--- config.mk ---
export PLATFORM = ihp-sg13g2
export DESIGN_NAME = byte_triplet_packer_flat
export DESIGN_NICKNAME = d
export VERILOG_FILES = /design/src/rtl/byte_triplet_packer_if.sv /design/src/rtl/byte_triplet_packer.sv /design/src/flat_wrapper.sv
export SDC_FILE = /design/constraint.sdc
export NUM_CORES = 1
export LEC_CHECK = 0
export ABC_AREA = 1
export BUFFER_PORTS_ARGS = -buffer_cell sg13g2_buf_2
export CAP_MARGIN = 30
export CORE_MARGIN = 20
export CORE_UTILIZATION = 50
export CTS_CLUSTER_SIZE = 6
export DETAILED_ROUTE_END_ITERATION = 8
export PLACE_DENSITY = 0.77
export SYNTH_ARGS = -nofsm -noshare
export SYNTH_HDL_FRONTEND = slang
export SYNTH_SLANG_ARGS = --single-unit
--- constraint.sdc ---
create_clock -name clk -period 2.55 [get_ports clk]
set_clock_uncertainty 0.1 [all_clocks]
set_input_delay 0.3825 -clock clk [delete_from_list [all_inputs] [get_ports clk]]
set_output_delay 0.3825 -clock clk [all_outputs]
set_load 0.01 [all_outputs]
--- src/rtl/byte_triplet_packer_if.sv ---
// byte_triplet_packer_if: byte stream in, padded 3-byte group out
interface byte_triplet_packer_if;
  logic            in_valid;
  logic            in_ready;
  logic [7:0]      in_data;
  logic            in_last;
  logic            out_valid;
  logic            out_ready;
  logic            out_flag;
  logic [1:0]      out_nbytes;
  logic [0:2][7:0] out_pkd;
  logic [7:0]      out_unp [0:2];
  modport slave (
    input  in_valid, in_data, in_last, out_ready,
    output in_ready, out_valid, out_flag, out_nbytes, out_pkd, out_unp
  );
  modport master (
    output in_valid, in_data, in_last, out_ready,
    input  in_ready, out_valid, out_flag, out_nbytes, out_pkd, out_unp
  );
endinterface

--- src/rtl/byte_triplet_packer.sv ---
// byte_triplet_packer: packs a valid/ready byte stream into padded 3-byte groups,
// with an optional idle timeout that flushes a partial group.
module byte_triplet_packer #(
  parameter logic [7:0] PAD_BYTE  = 8'h00,
  parameter int         FLUSH_CYC = 0,
  parameter int         CNT_W     = 8
) (
  input logic                  clk,
  input logic                  rst_n,
  byte_triplet_packer_if.slave bus
);
  localparam logic [CNT_W-1:0] FC = CNT_W'(FLUSH_CYC);
  logic [7:0]       r_buf [0:2];
  logic [1:0]       r_idx;
  logic [CNT_W-1:0] r_cnt;
  logic             r_valid;
  logic             r_flag;
  logic [1:0]       r_n;
  logic [0:2][7:0]  r_pkd;
  logic             w_acc;
  logic             w_close;
  logic             w_flush;
  logic             w_load;
  logic [0:2][7:0]  w_grp;
  assign bus.in_ready   = rst_n & (!r_valid | bus.out_ready);
  assign w_acc          = bus.in_valid & bus.in_ready;
  assign w_close        = w_acc & ((r_idx == 2'd2) | bus.in_last);
  // an accepted byte wins over a flush that would fire in the same cycle
  assign w_flush        = (FLUSH_CYC > 0) && (r_idx != 2'd0) && (r_cnt == FC) && !w_acc
                          && (!r_valid || bus.out_ready);
  assign w_load         = w_close | w_flush;
  assign bus.out_valid  = r_valid;
  assign bus.out_flag   = r_flag;
  assign bus.out_nbytes = r_n;
  assign bus.out_pkd    = r_pkd;
  assign bus.out_unp    = '{r_pkd[0], r_pkd[1], r_pkd[2]};
  always_comb begin
    w_grp = '0;
    for (int k = 0; k < 3; k++)
      w_grp[k] = (2'(k) < r_idx) ? r_buf[k] : ((2'(k) == r_idx) && w_close) ? bus.in_data : PAD_BYTE;
  end
  always_ff @(posedge clk or negedge rst_n) begin
    if (!rst_n) begin
      r_buf   <= '{default: '0};
      r_idx   <= 2'd0;
      r_cnt   <= '0;
      r_valid <= 1'b0;
      r_flag  <= 1'b0;
      r_n     <= 2'd0;
      r_pkd   <= '0;
    end else begin
      if (w_acc) r_buf[r_idx] <= bus.in_data;
      r_idx   <= w_load ? 2'd0 : w_acc ? r_idx + 2'd1 : r_idx;
      r_cnt   <= (w_acc || r_idx == 2'd0 || w_flush) ? '0 : (r_cnt == FC) ? r_cnt : r_cnt + CNT_W'(1);
      r_valid <= w_load | (r_valid & !bus.out_ready);
      if (w_load) begin
        r_pkd  <= w_grp;
        r_n    <= w_close ? r_idx : r_idx - 2'd1;
        r_flag <= w_close & bus.in_last;
      end
    end
  end
endmodule
--- src/flat_wrapper.sv ---
// flat-port wrapper written by rule: the top's interface ports become plain ports
module byte_triplet_packer_flat 
#(
  parameter logic [7:0] PAD_BYTE  = 8'h00,
  parameter int         FLUSH_CYC = 0,
  parameter int         CNT_W     = 8
)
  (clk, rst_n, bus_in_valid, bus_in_data, bus_in_last, bus_out_ready, bus_in_ready, bus_out_valid, bus_out_flag, bus_out_nbytes, bus_out_pkd, bus_out_unp);
  byte_triplet_packer_if bus_i ();
  input logic clk;
  input logic rst_n;
  input wire logic [$bits(bus_i.in_valid)-1:0] bus_in_valid;
  input wire logic [$bits(bus_i.in_data)-1:0] bus_in_data;
  input wire logic [$bits(bus_i.in_last)-1:0] bus_in_last;
  input wire logic [$bits(bus_i.out_ready)-1:0] bus_out_ready;
  output wire logic [$bits(bus_i.in_ready)-1:0] bus_in_ready;
  output wire logic [$bits(bus_i.out_valid)-1:0] bus_out_valid;
  output wire logic [$bits(bus_i.out_flag)-1:0] bus_out_flag;
  output wire logic [$bits(bus_i.out_nbytes)-1:0] bus_out_nbytes;
  output wire logic [$bits(bus_i.out_pkd)-1:0] bus_out_pkd;
  output wire logic [$bits(bus_i.out_unp)-1:0] bus_out_unp;
  assign bus_i.in_valid = bus_in_valid;
  assign bus_i.in_data = bus_in_data;
  assign bus_i.in_last = bus_in_last;
  assign bus_i.out_ready = bus_out_ready;
  assign bus_in_ready = bus_i.in_ready;
  assign bus_out_valid = bus_i.out_valid;
  assign bus_out_flag = bus_i.out_flag;
  assign bus_out_nbytes = bus_i.out_nbytes;
  assign bus_out_pkd = bus_i.out_pkd;
  assign bus_out_unp = {>>{bus_i.out_unp}};
  byte_triplet_packer #(.PAD_BYTE(PAD_BYTE), .FLUSH_CYC(FLUSH_CYC), .CNT_W(CNT_W)) u_core (.clk(clk), .rst_n(rst_n), .bus(bus_i));
endmodule
# Word-level counts from Yosys, hierarchy flattened
# Cells that the tools add are included.
[word_totals]
wordCells = 47
reg_bits = 54
in_bits = 13
out_inout_bits = 53
[op_classes]
n_eq_ne = 3
n_lt_le_gt_ge = 5
n_addsub = 1
n_mux = 11
n_reduce_logical = 8
n_bitwise = 9
[ops]
columns = ["op", "count"]
rows = [
  ["8-bit two-way mux", 7],
  ["24-bit bitwise mux", 1],
  ["8-bit demux with 2-bit select", 1],
  ["1-bit AND", 5],
  ["1-bit logical AND", 4],
  ["1-bit by 2-bit less-than comparator with 1-bit output, first input constant", 2],
  ["2-bit two-way mux", 2],
  ["3-bit >= comparator, second input constant", 1],
  ["3-bit by 1-bit less-than comparator with 1-bit output, second input constant", 1],
  ["2-bit inverter with 3-bit output", 1],
  ["1-bit OR", 3],
  ["2-bit by 1-bit adder with 2-bit output, second input constant", 1],
  ["1-bit by 2-bit equality test with 1-bit output, first input constant", 1],
  ["2-bit equality test, first input constant", 1],
  ["2-bit equality test, second input constant", 1],
  ["1-bit logical NOT", 2],
  ["2-bit logical NOT", 1],
  ["2-bit less-than comparator, first input constant", 1],
  ["2-bit nonzero test", 1],
]

# Longest topological paths before layout
# Gate-level depths: netlist of run 1.
[logic_depth]
depth_word = 8
depth_mapped = 8
depth_no_buf = 6

# Least setup slack after synthesis of run 1
# Ideal clock, no wire load.
[synth_timing]
kind = "input port to flip-flop"
start = "input port bus_out_ready"
end = "register u_core.r_buf[17] (netlist bit)"
setup_ns = 0.122
path_slack_ns = 1.265
path_stages = 7
path_buffers = 2
required_time_ns = 2.328
arrival_ns = 1.063
path_cell_list = "inv_1 > nand2_2 > nand3_1 > nor2b_1 > buf_4 > buf_8 > mux2_1"
[synth_via]
elab_chain_cells = 3
[synth_lines]
columns = ["item", "line", "text"]
rows = [
  ["start: declaration", "flat_wrapper.sv:15", "input wire logic [$bits(bus_i.out_ready)-1:0] bus_out_ready;"],
  ["1-bit OR", "byte_triplet_packer.sv:25", "assign bus.in_ready = rst_n & (!r_valid | bus.out_ready);"],
  ["1-bit AND", "byte_triplet_packer.sv:25", ""],
  ["1-bit AND", "byte_triplet_packer.sv:26", "assign w_acc = bus.in_valid & bus.in_ready;"],
  ["end signal: indexed assignment", "byte_triplet_packer.sv:52", "if (w_acc) r_buf[r_idx] <= bus.in_data;"],
  ["end: declaration", "byte_triplet_packer.sv:13", "logic [7:0] r_buf [0:2];"],
]
# Every way passes these cells.
# A chain may end at the register's enable or synchronous reset.

# Worst setup path after layout of run 1
[layout_timing]
start = "input port rst_n"
end = "register u_core.r_pkd, in the netlist u_core.bus.out_pkd[14]"
[layout_via]
elab_chain_cells = 6
[layout_lines]
columns = ["item", "line", "text"]
rows = [
  ["start: declaration", "flat_wrapper.sv:11", "input logic rst_n;"],
  ["1-bit AND *", "byte_triplet_packer.sv:25", ""],
  ["1-bit AND *", "byte_triplet_packer.sv:26", ""],
  ["1-bit AND *", "byte_triplet_packer.sv:27", "assign w_close = w_acc & ((r_idx == 2'd2) | bus.in_last);"],
  ["1-bit logical AND", "byte_triplet_packer.sv:40", "w_grp[k] = (2'(k) < r_idx) ? r_buf[k] : ((2'(k) == r_idx) && w_close) ? bus.in_data : PAD_BYTE;"],
  ["8-bit two-way mux (2 in series)", "byte_triplet_packer.sv:40", ""],
  ["end signal: assignment", "byte_triplet_packer.sv:57", "r_pkd <= w_grp;"],
  ["end: declaration", "byte_triplet_packer.sv:19", "logic [0:2][7:0] r_pkd;"],
]
# Every way passes the cells marked *; elsewhere a longest branch is shown, timed or not.

==> results.md, run 1 <==
* Clock transition at path regs at 0.05 ns
* Post-synthesis mux area share at 0.05066
* Postcts setup bufs at 0
* Global route overflow at 0
* Crit-path max cell delay at 0.34 ns
* Most frequent cells in the layout: buf_2, dfrbpq_1, nand2_1
* Via count at 1954
* Reg2reg setup slack at 1.10 ns
* Htree depth at 3
* Area growth syn-to-layout at 11.61%
* XOR/XNOR Fraction of Synth Area at 0
* DR pass1 iterations at 4
* Worst hold path class: register to register
* Fmax at 0.6612 GHz
* Crit path DAT at 1.52 ns
* RSZ-0062 raised after global routing: false
* Worst-Skew Late Latency at 0.23 ns
* Total Wirelength at 8542 µm
* CP max stage cell: nor2b_1
* Pleak at 246.4 nW
* Number of I/O port buffers at 65
* Worst Tran Pin Value at 0.3284 ns
* Largest family of logic cells by synthesized area: simple AND/OR/NAND/NOR gates
* Crit-path cells: buf_2 -> nand3_1 -> nor2b_1 -> buf_1 -> nand3_1 -> a21oi_1
* Hold depth at 2
* Power share of the clock group at 0.126
* Final critical-path share of the clock period at 0.5931
* Fin. max-slew vios at 0
* Critical path type: input port to register
* I/O pin total at 66
* # rows at 24
* TritonCTS Buffers at 9
* Logic pwr share at 0.206
* R2R Path Start: u_core.bus.out_valid$_DFF_PN0_
* Final setup violation count at 0
* RR Endpoint: u_core.bus.out_pkd[14]$_DFFE_PN0P_
* Hold Path End: u_core.bus.out_nbytes[0]$_DFFE_PN0P_
* Initial DRC Count at 110
* CTS tree: done
* Vias in the first global route at 2056
* DPL Wire Length at 6636 µm
* Crit path top cell by count: nand3_1
* CP max FO at 8
* Antenna diodes at 0
* Most common cell after layout, fill and taps aside: buf_2
* Relative slew slack at 0.8690
* Die Y at 136.5 µm
* Num tapcells at 0
* Worst vdd ir at 0.003940 V
* Global-route wire length before repair at 13070 µm
* Hold-fix buffers, CTS at 0
* Worst Hold Launch: u_core.bus.out_nbytes[0]$_DFFE_PN0P_
* Delay-heaviest family, CP: simple AND/OR/NAND/NOR gates
* Synth Net Count at 295
* Setup crit end kind: register
* Mapped Avg Cell Area at 16.51 µm²
* Min cycle time layout at 1.512 ns
* Sequential share of power at 0.668
* Cell Int Power at 1.914 mW
* Die ar. at 18630 µm²
* Pwr/cell area at 469.0 nW/µm²
* Largest net degree at the start of global routing at 9
* Post-Synthesis Cell Area at 4656 µm²
* Setup_tns at 0 ns
* Fraction of the mapped netlist area in simple logic gates at 0.2132
* Layout Utilization at 0.5967
* GPL Wtd Cong at 0.5385
* Vias/cell at 5.664
* CP required at 2.56 ns
* Clock buffer depth at 2
* Psw at 0.5233 mW
* Total core area at 8709 µm²
* Compound-gate portion of the synthesized area at 0.06742
* Root Buffer: buf_4
* Max-Cap Viols at 0
* Share of layout cells above drive strength 1 at 0.2232
* DIE WIDTH at 136.5 µm
* Netlist cell types at 16
* Post-Synthesis Cells at 282
* Final design area excluding fillers at 5196 µm²
* Status: complete, no violations
* Final net count at 358
* Routed length per placed instance at 24.76 µm
* Antenna violation net count after detailed routing at 0
* Count of state elements after synthesis at 54
* # resized after CTS at 0
* Max-fanout violation count at 0
* Reg2reg path depth at 6
* Final hold vios at 0
* Clock Sinks at 54
* DR DRC count at 0
* Switching Share at 0.2147
* GRT Total Usage at 0.06450
* Yosys warnings at 1
* Initial antenna violation count at 0
* Nature of the critical path startpoint: input port
* Placed Area at 5055 µm²
* Post-synthesis sequential area ratio at 0.5682
* Initial core utilization at 0.5346
* Buf/Inv on CP at 2
-- state kept, by name, summed over array words and instances (netlist names) --
signal,cells
u_core.bus.out_flag,1
u_core.r_buf,24
u_core.r_idx,2
u_core.bus.out_valid,1
u_core.bus.out_nbytes,2
u_core.bus.out_pkd,24
-- area by class of cell --
class / instances / area, µm²
clock buffers: 9 / 130.6
flip-flops and latches: 54 / 2645
clock inverters: 2 / 10.89
inverters: 19 / 103.4
fillers: 461 / 3513
repair buffers: 89 / 763.9
multi-input cells: 172 / 1542
-- kinds of logic (layout without fill, tap and decap cells) --
kind of cell / after synthesis / count (layout)
AOI/OAI and AO/OA: 34 / 34
buffers and inverters: 56 / 119
DFF: 54 / 54
muxes: 13 / 13
and+or+nand+nor: 125 / 125
-- through the flow --
step | hold WS, ns | power [mW] | setup WS (ns) | std cells
after global routing | 0.2154 | 2.544 | 0.9599 | 345
after detailed placement | 0.1856 | 2.150 | 0.8101 | 334
final | 0.1949 | 2.437 | 1.038 | 345
after global placement | 0.1792 | 2.133 | 0.8373 | 334
after CTS | 0.1992 | 2.455 | 1.053 | 345
after floorplan | 0.1795 | 1.940 | 1.265 | 282
-- Yosys cell counts (all sizes together) --
| master | n | area (µm²) |
|---|---|---|
| dfrbpq | 54 | 2645 |
| nand2 | 48 | 352.0 |
| buf | 37 | 364.7 |
| nor2 | 34 | 250.4 |
| nand3 | 25 | 226.8 |
| a21oi | 19 | 177.8 |
| inv | 19 | 103.4 |
| nor2b | 17 | 154.2 |
| o21ai | 15 | 136.1 |
| mux2 | 13 | 235.9 |
| nor3 | 1 | 9.072 |
-- power by group through the flow --
| stage | Sequential, mW | Clock, mW | Combinational (mW) |
|---|---|---|---|
| after global routing | 1.65 | 0.342 | 0.556 |
| after CTS | 1.63 | 0.313 | 0.513 |
| final | 1.63 | 0.307 | 0.503 |
| after global placement | 1.63 | 0 | 0.501 |
| after detailed placement | 1.64 | 0 | 0.508 |
| after floorplan | 1.64 | 0 | 0.301 |
-- layer usage --
layer,track usage,up-vias,wire [µm]
Metal5,0,-,0
Metal4,0.0002565,0,159
Metal3,0.1102,31,4000
Metal2,0.1521,872,4382
Metal1,-,1051,-
-- worst max path at each step --
| stage | from | end | slack (ns) | cells past startpoint |
|---|---|---|---|---|
| floorplan | bus_out_ready | u_core.r_buf[17]$_DFFE_PN0P_ | 1.27 | 7 |
| global placement | rst_n | u_core.r_buf[23]$_DFFE_PN0P_ | 0.84 | 7 |
| detailed placement | rst_n | u_core.r_buf[23]$_DFFE_PN0P_ | 0.81 | 7 |
| CTS | rst_n | u_core.bus.out_pkd[14]$_DFFE_PN0P_ | 1.05 | 6 |
| global route | rst_n | u_core.bus.out_pkd[23]$_DFFE_PN0P_ | 0.96 | 6 |
| finish | rst_n | u_core.bus.out_pkd[14]$_DFFE_PN0P_ | 1.04 | 6 |
-- worst min-delay path, cell delays in order (launching register included) --
cell,delay [ns]
dfrbpq_1,0.19
nand2_1,0.04
o21ai_1,0.04
Power figures use the tool's default switching activity.
==> run 2: changes to the inputs <==
--- a/config.mk
+++ b/config.mk
@@ -5,14 +5,14 @@
 export SDC_FILE = /design/constraint.sdc
 export NUM_CORES = 1
 export LEC_CHECK = 0
-export ABC_AREA = 1
+export ABC_AREA = 0
 export BUFFER_PORTS_ARGS = -buffer_cell sg13g2_buf_2
 export CAP_MARGIN = 30
 export CORE_MARGIN = 20
 export CORE_UTILIZATION = 50
 export CTS_CLUSTER_SIZE = 6
 export DETAILED_ROUTE_END_ITERATION = 8
-export PLACE_DENSITY = 0.77
+export PLACE_DENSITY = 0.78
 export SYNTH_ARGS = -nofsm -noshare
 export SYNTH_HDL_FRONTEND = slang
 export SYNTH_SLANG_ARGS = --single-unit
==> constraint.sdc (replaced) <==
create_clock -name clk -period 1.5 [get_ports clk]
set_clock_uncertainty 0.1 [all_clocks]
set_input_delay 0.225 -clock clk [delete_from_list [all_inputs] [get_ports clk]]
set_output_delay 0.225 -clock clk [all_outputs]
set_load 0.01 [all_outputs]
==> run 2 against run 1 <==
Flip-flop and latch count unchanged. Design area down 1.8%. Routed wire length down 3.0%. Clock power up 71%. Die area down 2.1%. Combinational power up 92%. Synthesized cell count down 20%. Clock-buffer cell count unchanged. Utilization down 0.19 points. Synthesized area down 3.0%. Total power up 79%. Critical path type is now register to register. Critical endpoint is now u_core.bus.out_pkd[2]$_DFFE_PN0P_.
==> results.md, run 2 <==
* Status: complete, no violations
* Crit path launch: u_core.r_idx[1]$_DFFE_PN0P_
* Antenna violation net count after detailed routing at 0
* TritonCTS Buffers at 9
* # resized after CTS at 0
* Global route overflow at 0
* Setup_tns at 0 ns
* Antenna diodes at 0
* Setup crit end kind: register
* CP max FO at 8
* Filler Cell Count at 436
* Die ar. at 18230 µm²
* Final setup violation count at 0
* Area leader, netlist: dfrbpq_1
* Crit path DAT at 1.28 ns
* Pleak at 248.7 nW
* Worst-Skew Late Latency at 0.23 ns
* GRT Total Usage at 0.06296
* Count of state elements after synthesis at 54
* Vias in the first global route at 1848
* Netlist cell types at 24
* Max-fanout violation count at 0
* Top post-synthesis cells by area: dfrbpq_1, mux2_1, o21ai_1
* Worst hold path class: input port to asynchronous set/reset pin
* Area growth syn-to-layout at 12.98%
* Min cycle time layout at 1.279 ns
* Global-route wire length before repair at 12300 µm
* RR Endpoint: u_core.bus.out_pkd[2]$_DFFE_PN0P_
* DPL Wire Length at 6556 µm
* Commonest cells post-synth: dfrbpq_1, o21ai_1, mux2_1
* Mapped Avg Cell Area at 20.07 µm²
* Share of layout cells above drive strength 1 at 0.2966
* DIE WIDTH at 135.0 µm
* Post-synthesis sequential area ratio at 0.5859
* R2R Path Start: u_core.r_idx[1]$_DFFE_PN0P_
* Critical path type: register to register
* Worst Tran Pin Value at 0.3951 ns
* Fin. max-slew vios at 0
* Total core area at 8578 µm²
* Most frequent cell after synthesis: dfrbpq_1
* Post-Synthesis Cell Area at 4516 µm²
* Die Y at 135.0 µm
* Worst vdd ir at 0.007424 V
* Delay-heaviest family, CP: simple AND/OR/NAND/NOR gates
* Share of the synthesized area in the top cell type at 0.5859
* Nature of the critical path startpoint: register
* Hold-fix buffers, CTS at 0
* Storage element area at 2645 µm²
* Multi-input logic area at 1462 µm²
* Crit-path max cell delay at 0.32 ns
* Num tapcells at 0
* Pwr/cell area at 854.6 nW/µm²
* Initial core utilization at 0.5264
* DR pass1 iterations at 5
* RSZ-0062 raised after global routing: false
* Buf/Inv on CP at 1
* CP max stage cell: nor4_2
* Post-Synthesis Cells at 225
* Cells after DPL at 279
* Clock Sinks at 54
* Yosys warnings at 1
* Most common cell after layout, fill and taps aside: buf_2
* Largest net degree at the start of global routing at 9
* CP required at 1.50 ns
* Final critical-path share of the clock period at 0.8530
* Routed length per placed instance at 28.59 µm
* Relative slew slack at 0.8424
* Root Buffer: buf_4
* Clock transition at path regs at 0.05 ns
* I/O pin total at 66
* Setup ws final at 0.2205 ns
* DR DRC count at 0
* Reg2reg setup slack at 0.22 ns
* Fmax at 0.7816 GHz
* Most frequent cells in the layout: buf_2, dfrbpq_1, o21ai_1
* GPL Wtd Cong at 0.4812
* Number of I/O port buffers at 65
* Post-Place Setup Slack at 0.1092 ns
* # rows at 24
* Via count at 1761
* Reg2reg path depth at 5
* Post-synth top flop: dfrbpq_1
* Htree depth at 3
* Initial antenna violation count at 0
* Final cell count without fillers at 290
* Synth Net Count at 238
* Clock buffer depth at 2
* Initial DRC Count at 88
* Crit-path cells: buf_1 -> nand2_1 -> nor4_2 -> a22oi_1 -> o21ai_1
* Vias/cell at 6.072
* Total Wirelength at 8290 µm
* Final hold vios at 0
* Max-Cap Viols at 0
* Postcts setup bufs at 0
* Final net count at 303
* CTS tree: done
==> run 2: worst max-delay path by stage <==
stage | end | slack (ns) | cells past startpoint
3_5_place_dp | u_core.bus.out_pkd[21]$_DFFE_PN0P_ | 0.11 | 6
3_3_place_gp | u_core.bus.out_pkd[22]$_DFFE_PN0P_ | 0.15 | 6
5_1_grt | u_core.bus.out_pkd[7]$_DFFE_PN0P_ | 0.1 | 5
2_1_floorplan | u_core.r_buf[0]$_DFFE_PN0P_ | 0.36 | 5
6_report | u_core.bus.out_pkd[2]$_DFFE_PN0P_ | 0.22 | 5
4_1_cts | u_core.bus.out_pkd[5]$_DFFE_PN0P_ | 0.21 | 5
==> run 2: cell families after synthesis <==
| logic type | after synthesis | share of synthesized area |
|---|---|---|
| AO/OA/AOI/OAI | 55 | 0.1192 |
| flip-flops | 54 | 0.5859 |
| buffers and inverters | 46 | 0.09041 |
| AND/OR/NAND/NOR | 38 | 0.07594 |
| multiplexers | 32 | 0.1286 |
==> run 2: worst register-to-register path, stage delays in order, from the launching register on <==
cell and delay (ns):
dfrbpq_1 0.25, buf_1 0.18, nand2_1 0.09, nor4_2 0.32, a22oi_1 0.15, o21ai_1 0.06
==> run 2: cell type report <==
class,instances,share of cell area
sequential,54,0.5185
multi-input combinational,125,0.2866
timing repair buffer,88,0.1515
clock buffer,9,0.02560
inverter,12,0.01565
clock inverter,2,0.002134
==> run 2: per-layer routing <==
| layer | track usage | up-vias | wire length (µm) |
|---|---|---|---|
| Metal1 | - | 927 | - |
| Metal5 | 0 | - | 0 |
| Metal3 | 0.09628 | 28 | 3604 |
| Metal2 | 0.1624 | 806 | 4540 |
| Metal4 | 0.001574 | 0 | 145 |
==> run 2: metrics by stage <==
stage | total power, mW | hold WS (ns) | util | cell area (µm²)
after floorplan | 3.465 | 0.1943 | - | 4516
after global placement | 3.852 | 0.1885 | 0.5783 | 4961
after detailed placement | 3.888 | 0.1887 | 0.5783 | 4961
after CTS | 4.404 | 0.1175 | 0.5948 | 5102
after global routing | 4.551 | 0.1088 | 0.5948 | 5102
final | 4.360 | 0.1182 | 0.5948 | 5102
==> run 2: report_power, final <==
| group | switching (mW) | internal (mW) | total [mW] |
|---|---|---|---|
| Clock | 0.300 | 0.225 | 0.526 |
| Combinational | 0.453 | 0.513 | 0.966 |
| Sequential | 0.203 | 2.67 | 2.87 |
| Total | 0.956 | 3.40 | 4.36 |
==> run 3: changes to the inputs <==
--- a/config.mk
+++ b/config.mk
@@ -12,7 +12,7 @@
 export CORE_UTILIZATION = 50
 export CTS_CLUSTER_SIZE = 6
 export DETAILED_ROUTE_END_ITERATION = 8
-export PLACE_DENSITY = 0.78
+export PLACE_DENSITY = 0.77
 export SYNTH_ARGS = -nofsm -noshare
 export SYNTH_HDL_FRONTEND = slang
 export SYNTH_SLANG_ARGS = --single-unit
==> constraint.sdc (replaced) <==
create_clock -name clk -period 1.5 [get_ports clk]
set_clock_uncertainty 0.1 [all_clocks]
set_input_delay 0.45 -clock clk [delete_from_list [all_inputs] [get_ports clk]]
set_output_delay 0.45 -clock clk [all_outputs]
set_load 0.01 [all_outputs]
==> run 3 against run 2 <==
Critical path type is now input port to output pin. Largest power group unchanged. Cell count is 1.4% higher. Critical endpoint is now bus_in_ready. Critical path depth is 1 lower. Utilization is 0.25 points higher. Flip-flop and latch count stayed put. Global-route usage hardly changed. Clock-buffer cell count stayed put. Setup slack worse by 0.12 ns. Design area is 0.43% higher.
==> results.md, run 3 (synthesized netlist as in run 2, its figures left out) <==
* Global-route wire length before repair at 12440 µm
* CP required at 0.95 ns
* Delay-heaviest family, CP: buffers and inverters
* GPL Wtd Cong at 0.5009
* Relative slew slack at 0.8960
* Worst vdd ir at 0.008033 V
* DPL Wire Length at 6482 µm
* Crit-path cells: buf_2 -> buf_1 -> and2_1 -> buf_2
* Largest net degree at the start of global routing at 9
* Htree depth at 3
* Reg2reg path depth at 5
* Final design area excluding fillers at 5124 µm²
* # resized after CTS at 0
* Root Buffer: buf_4
* Die Y at 135.0 µm
* TritonCTS Buffers at 9
* Share of layout cells above drive strength 1 at 0.3061
* Area growth syn-to-layout at 13.46%
* Antenna diodes at 0
* Critical path type: input port to output pin
* Reg2reg setup slack at 0.29 ns
* Setup crit end kind: output pin
* Setup_tns at 0 ns
* Worst-Skew Late Latency at 0.24 ns
* Fin. max-slew vios at 0
* Crit-path max cell delay at 0.14 ns
* Die ar. at 18230 µm²
* Layout Utilization at 0.5973
* Crit path DAT at 0.85 ns
* Postcts setup bufs at 0
* Final critical-path share of the clock period at 0.9341
* RSZ-0062 raised after global routing: false
* Most frequent cells in the layout: buf_2, dfrbpq_1, o21ai_1
* RR Endpoint: u_core.bus.out_pkd[22]$_DFFE_PN0P_
* Nature of the critical path startpoint: input port
* Number of I/O port buffers at 65
* Post-Place Setup Slack at 0.01625 ns
* DR pass1 iterations at 4
* DR DRC count at 0
* Antenna violation net count after detailed routing at 0
* Hold Path End: u_core.bus.out_nbytes[0]$_DFFE_PN0P_
* Num tapcells at 0
* Via count at 1708
* # rows at 24
* Buf/Inv on CP at 3
* Setup ws final at 0.09891 ns
* Clock Sinks at 54
* Fmax at 0.7137 GHz
* Hold depth at 2
* CP max stage cell: buf_1
* I/O pin total at 66
* GRT Total Usage at 0.06307
* Max-fanout violation count at 0
* Pleak at 248.5 nW
* Status: complete, no violations
* Vias/cell at 5.810
* CP max FO at 5
* Initial core utilization at 0.5264
* Clock buffer depth at 2
* Global route overflow at 0
* R2R Path Start: u_core.r_idx[1]$_DFFE_PN0P_
* Placed Area at 4982 µm²
* Worst Hold Launch: u_core.bus.out_nbytes[0]$_DFFE_PN0P_
* Worst Tran Pin Value at 0.2608 ns
* Vias in the first global route at 1859
* Initial antenna violation count at 0
* DIE WIDTH at 135.0 µm
* Max-Cap Viols at 0
* Min cycle time layout at 1.401 ns
* Clock transition at path regs at 0.04 ns
* Total Wirelength at 8228 µm
* Final net count at 307
* Final hold vios at 0
* Hold_ws at 0.2044 ns
* Final setup violation count at 0
* Hold-fix buffers, CTS at 0
* CTS tree: done
* Initial DRC Count at 72
* Worst hold path class: register to register
* Most common cell after layout, fill and taps aside: buf_2
* Total core area at 8578 µm²
* Filler Cell Count at 433
* Routed length per placed instance at 27.99 µm
* Crit path top cell by count: buf_2
* Pwr/cell area at 849.5 nW/µm²
[run 3: cell types whose count changed in the layout (fill, tap and decap cells not counted)]
cell,change
buf_2,+5
buf_8,-1
[run 3: where the power goes]
part           internal, mW  switching (mW)  total [mW]
registers              2.67           0.209        2.88
clock network         0.225           0.288       0.514
logic                 0.513           0.449       0.963
total                  3.41           0.947        4.35
[run 3: through the flow]
step	std cells	power, mW
2_1_floorplan	225	3.465
3_3_place_gp	283	3.858
3_5_place_dp	283	3.885
4_1_cts	294	4.393
5_1_grt	294	4.539
6_report	294	4.353
[run 3: cell type report]
| class | count | area, µm² | area share |
|---|---|---|---|
| repair buffers | 92 | 794.7 | 0.1551 |
| inverters | 12 | 79.83 | 0.01558 |
| multi-input cells | 125 | 1462 | 0.2854 |
| flip-flops and latches | 54 | 2645 | 0.5163 |
| clock inverters | 2 | 10.89 | 0.002125 |
| clock buffers | 9 | 130.6 | 0.02550 |
[run 3: how the worst max path moves through the flow]
stage	from	end	slack [ns]	cells past startpoint
final	rst_n	bus_in_ready	0.1	4
after global routing	rst_n	bus_in_ready	0.06	4
after CTS	rst_n	bus_in_ready	0.08	4
after detailed placement	bus_out_ready	u_core.bus.out_pkd[23]$_DFFE_PN0P_	0.02	6
after global placement	bus_out_ready	u_core.bus.out_pkd[22]$_DFFE_PN0P_	0.04	6
after floorplan	rst_n	u_core.r_buf[16]$_DFFE_PN0P_	0.17	5
[run 3: metal layers]
metal,track usage,wire length [µm],up-vias
Metal5,0,0,-
Metal2,0.1569,4540,761
Metal4,0,22,0
Metal1,-,-,938
Metal3,0.1020,3665,9
[run 3: tightest hold or removal path, delay by kind of cell (launching register included)]
family	cells	cell delay [ns]
DFF	1	0.18
AOI/OAI and AO/OA	1	0.05
buffers and inverters	1	0.03
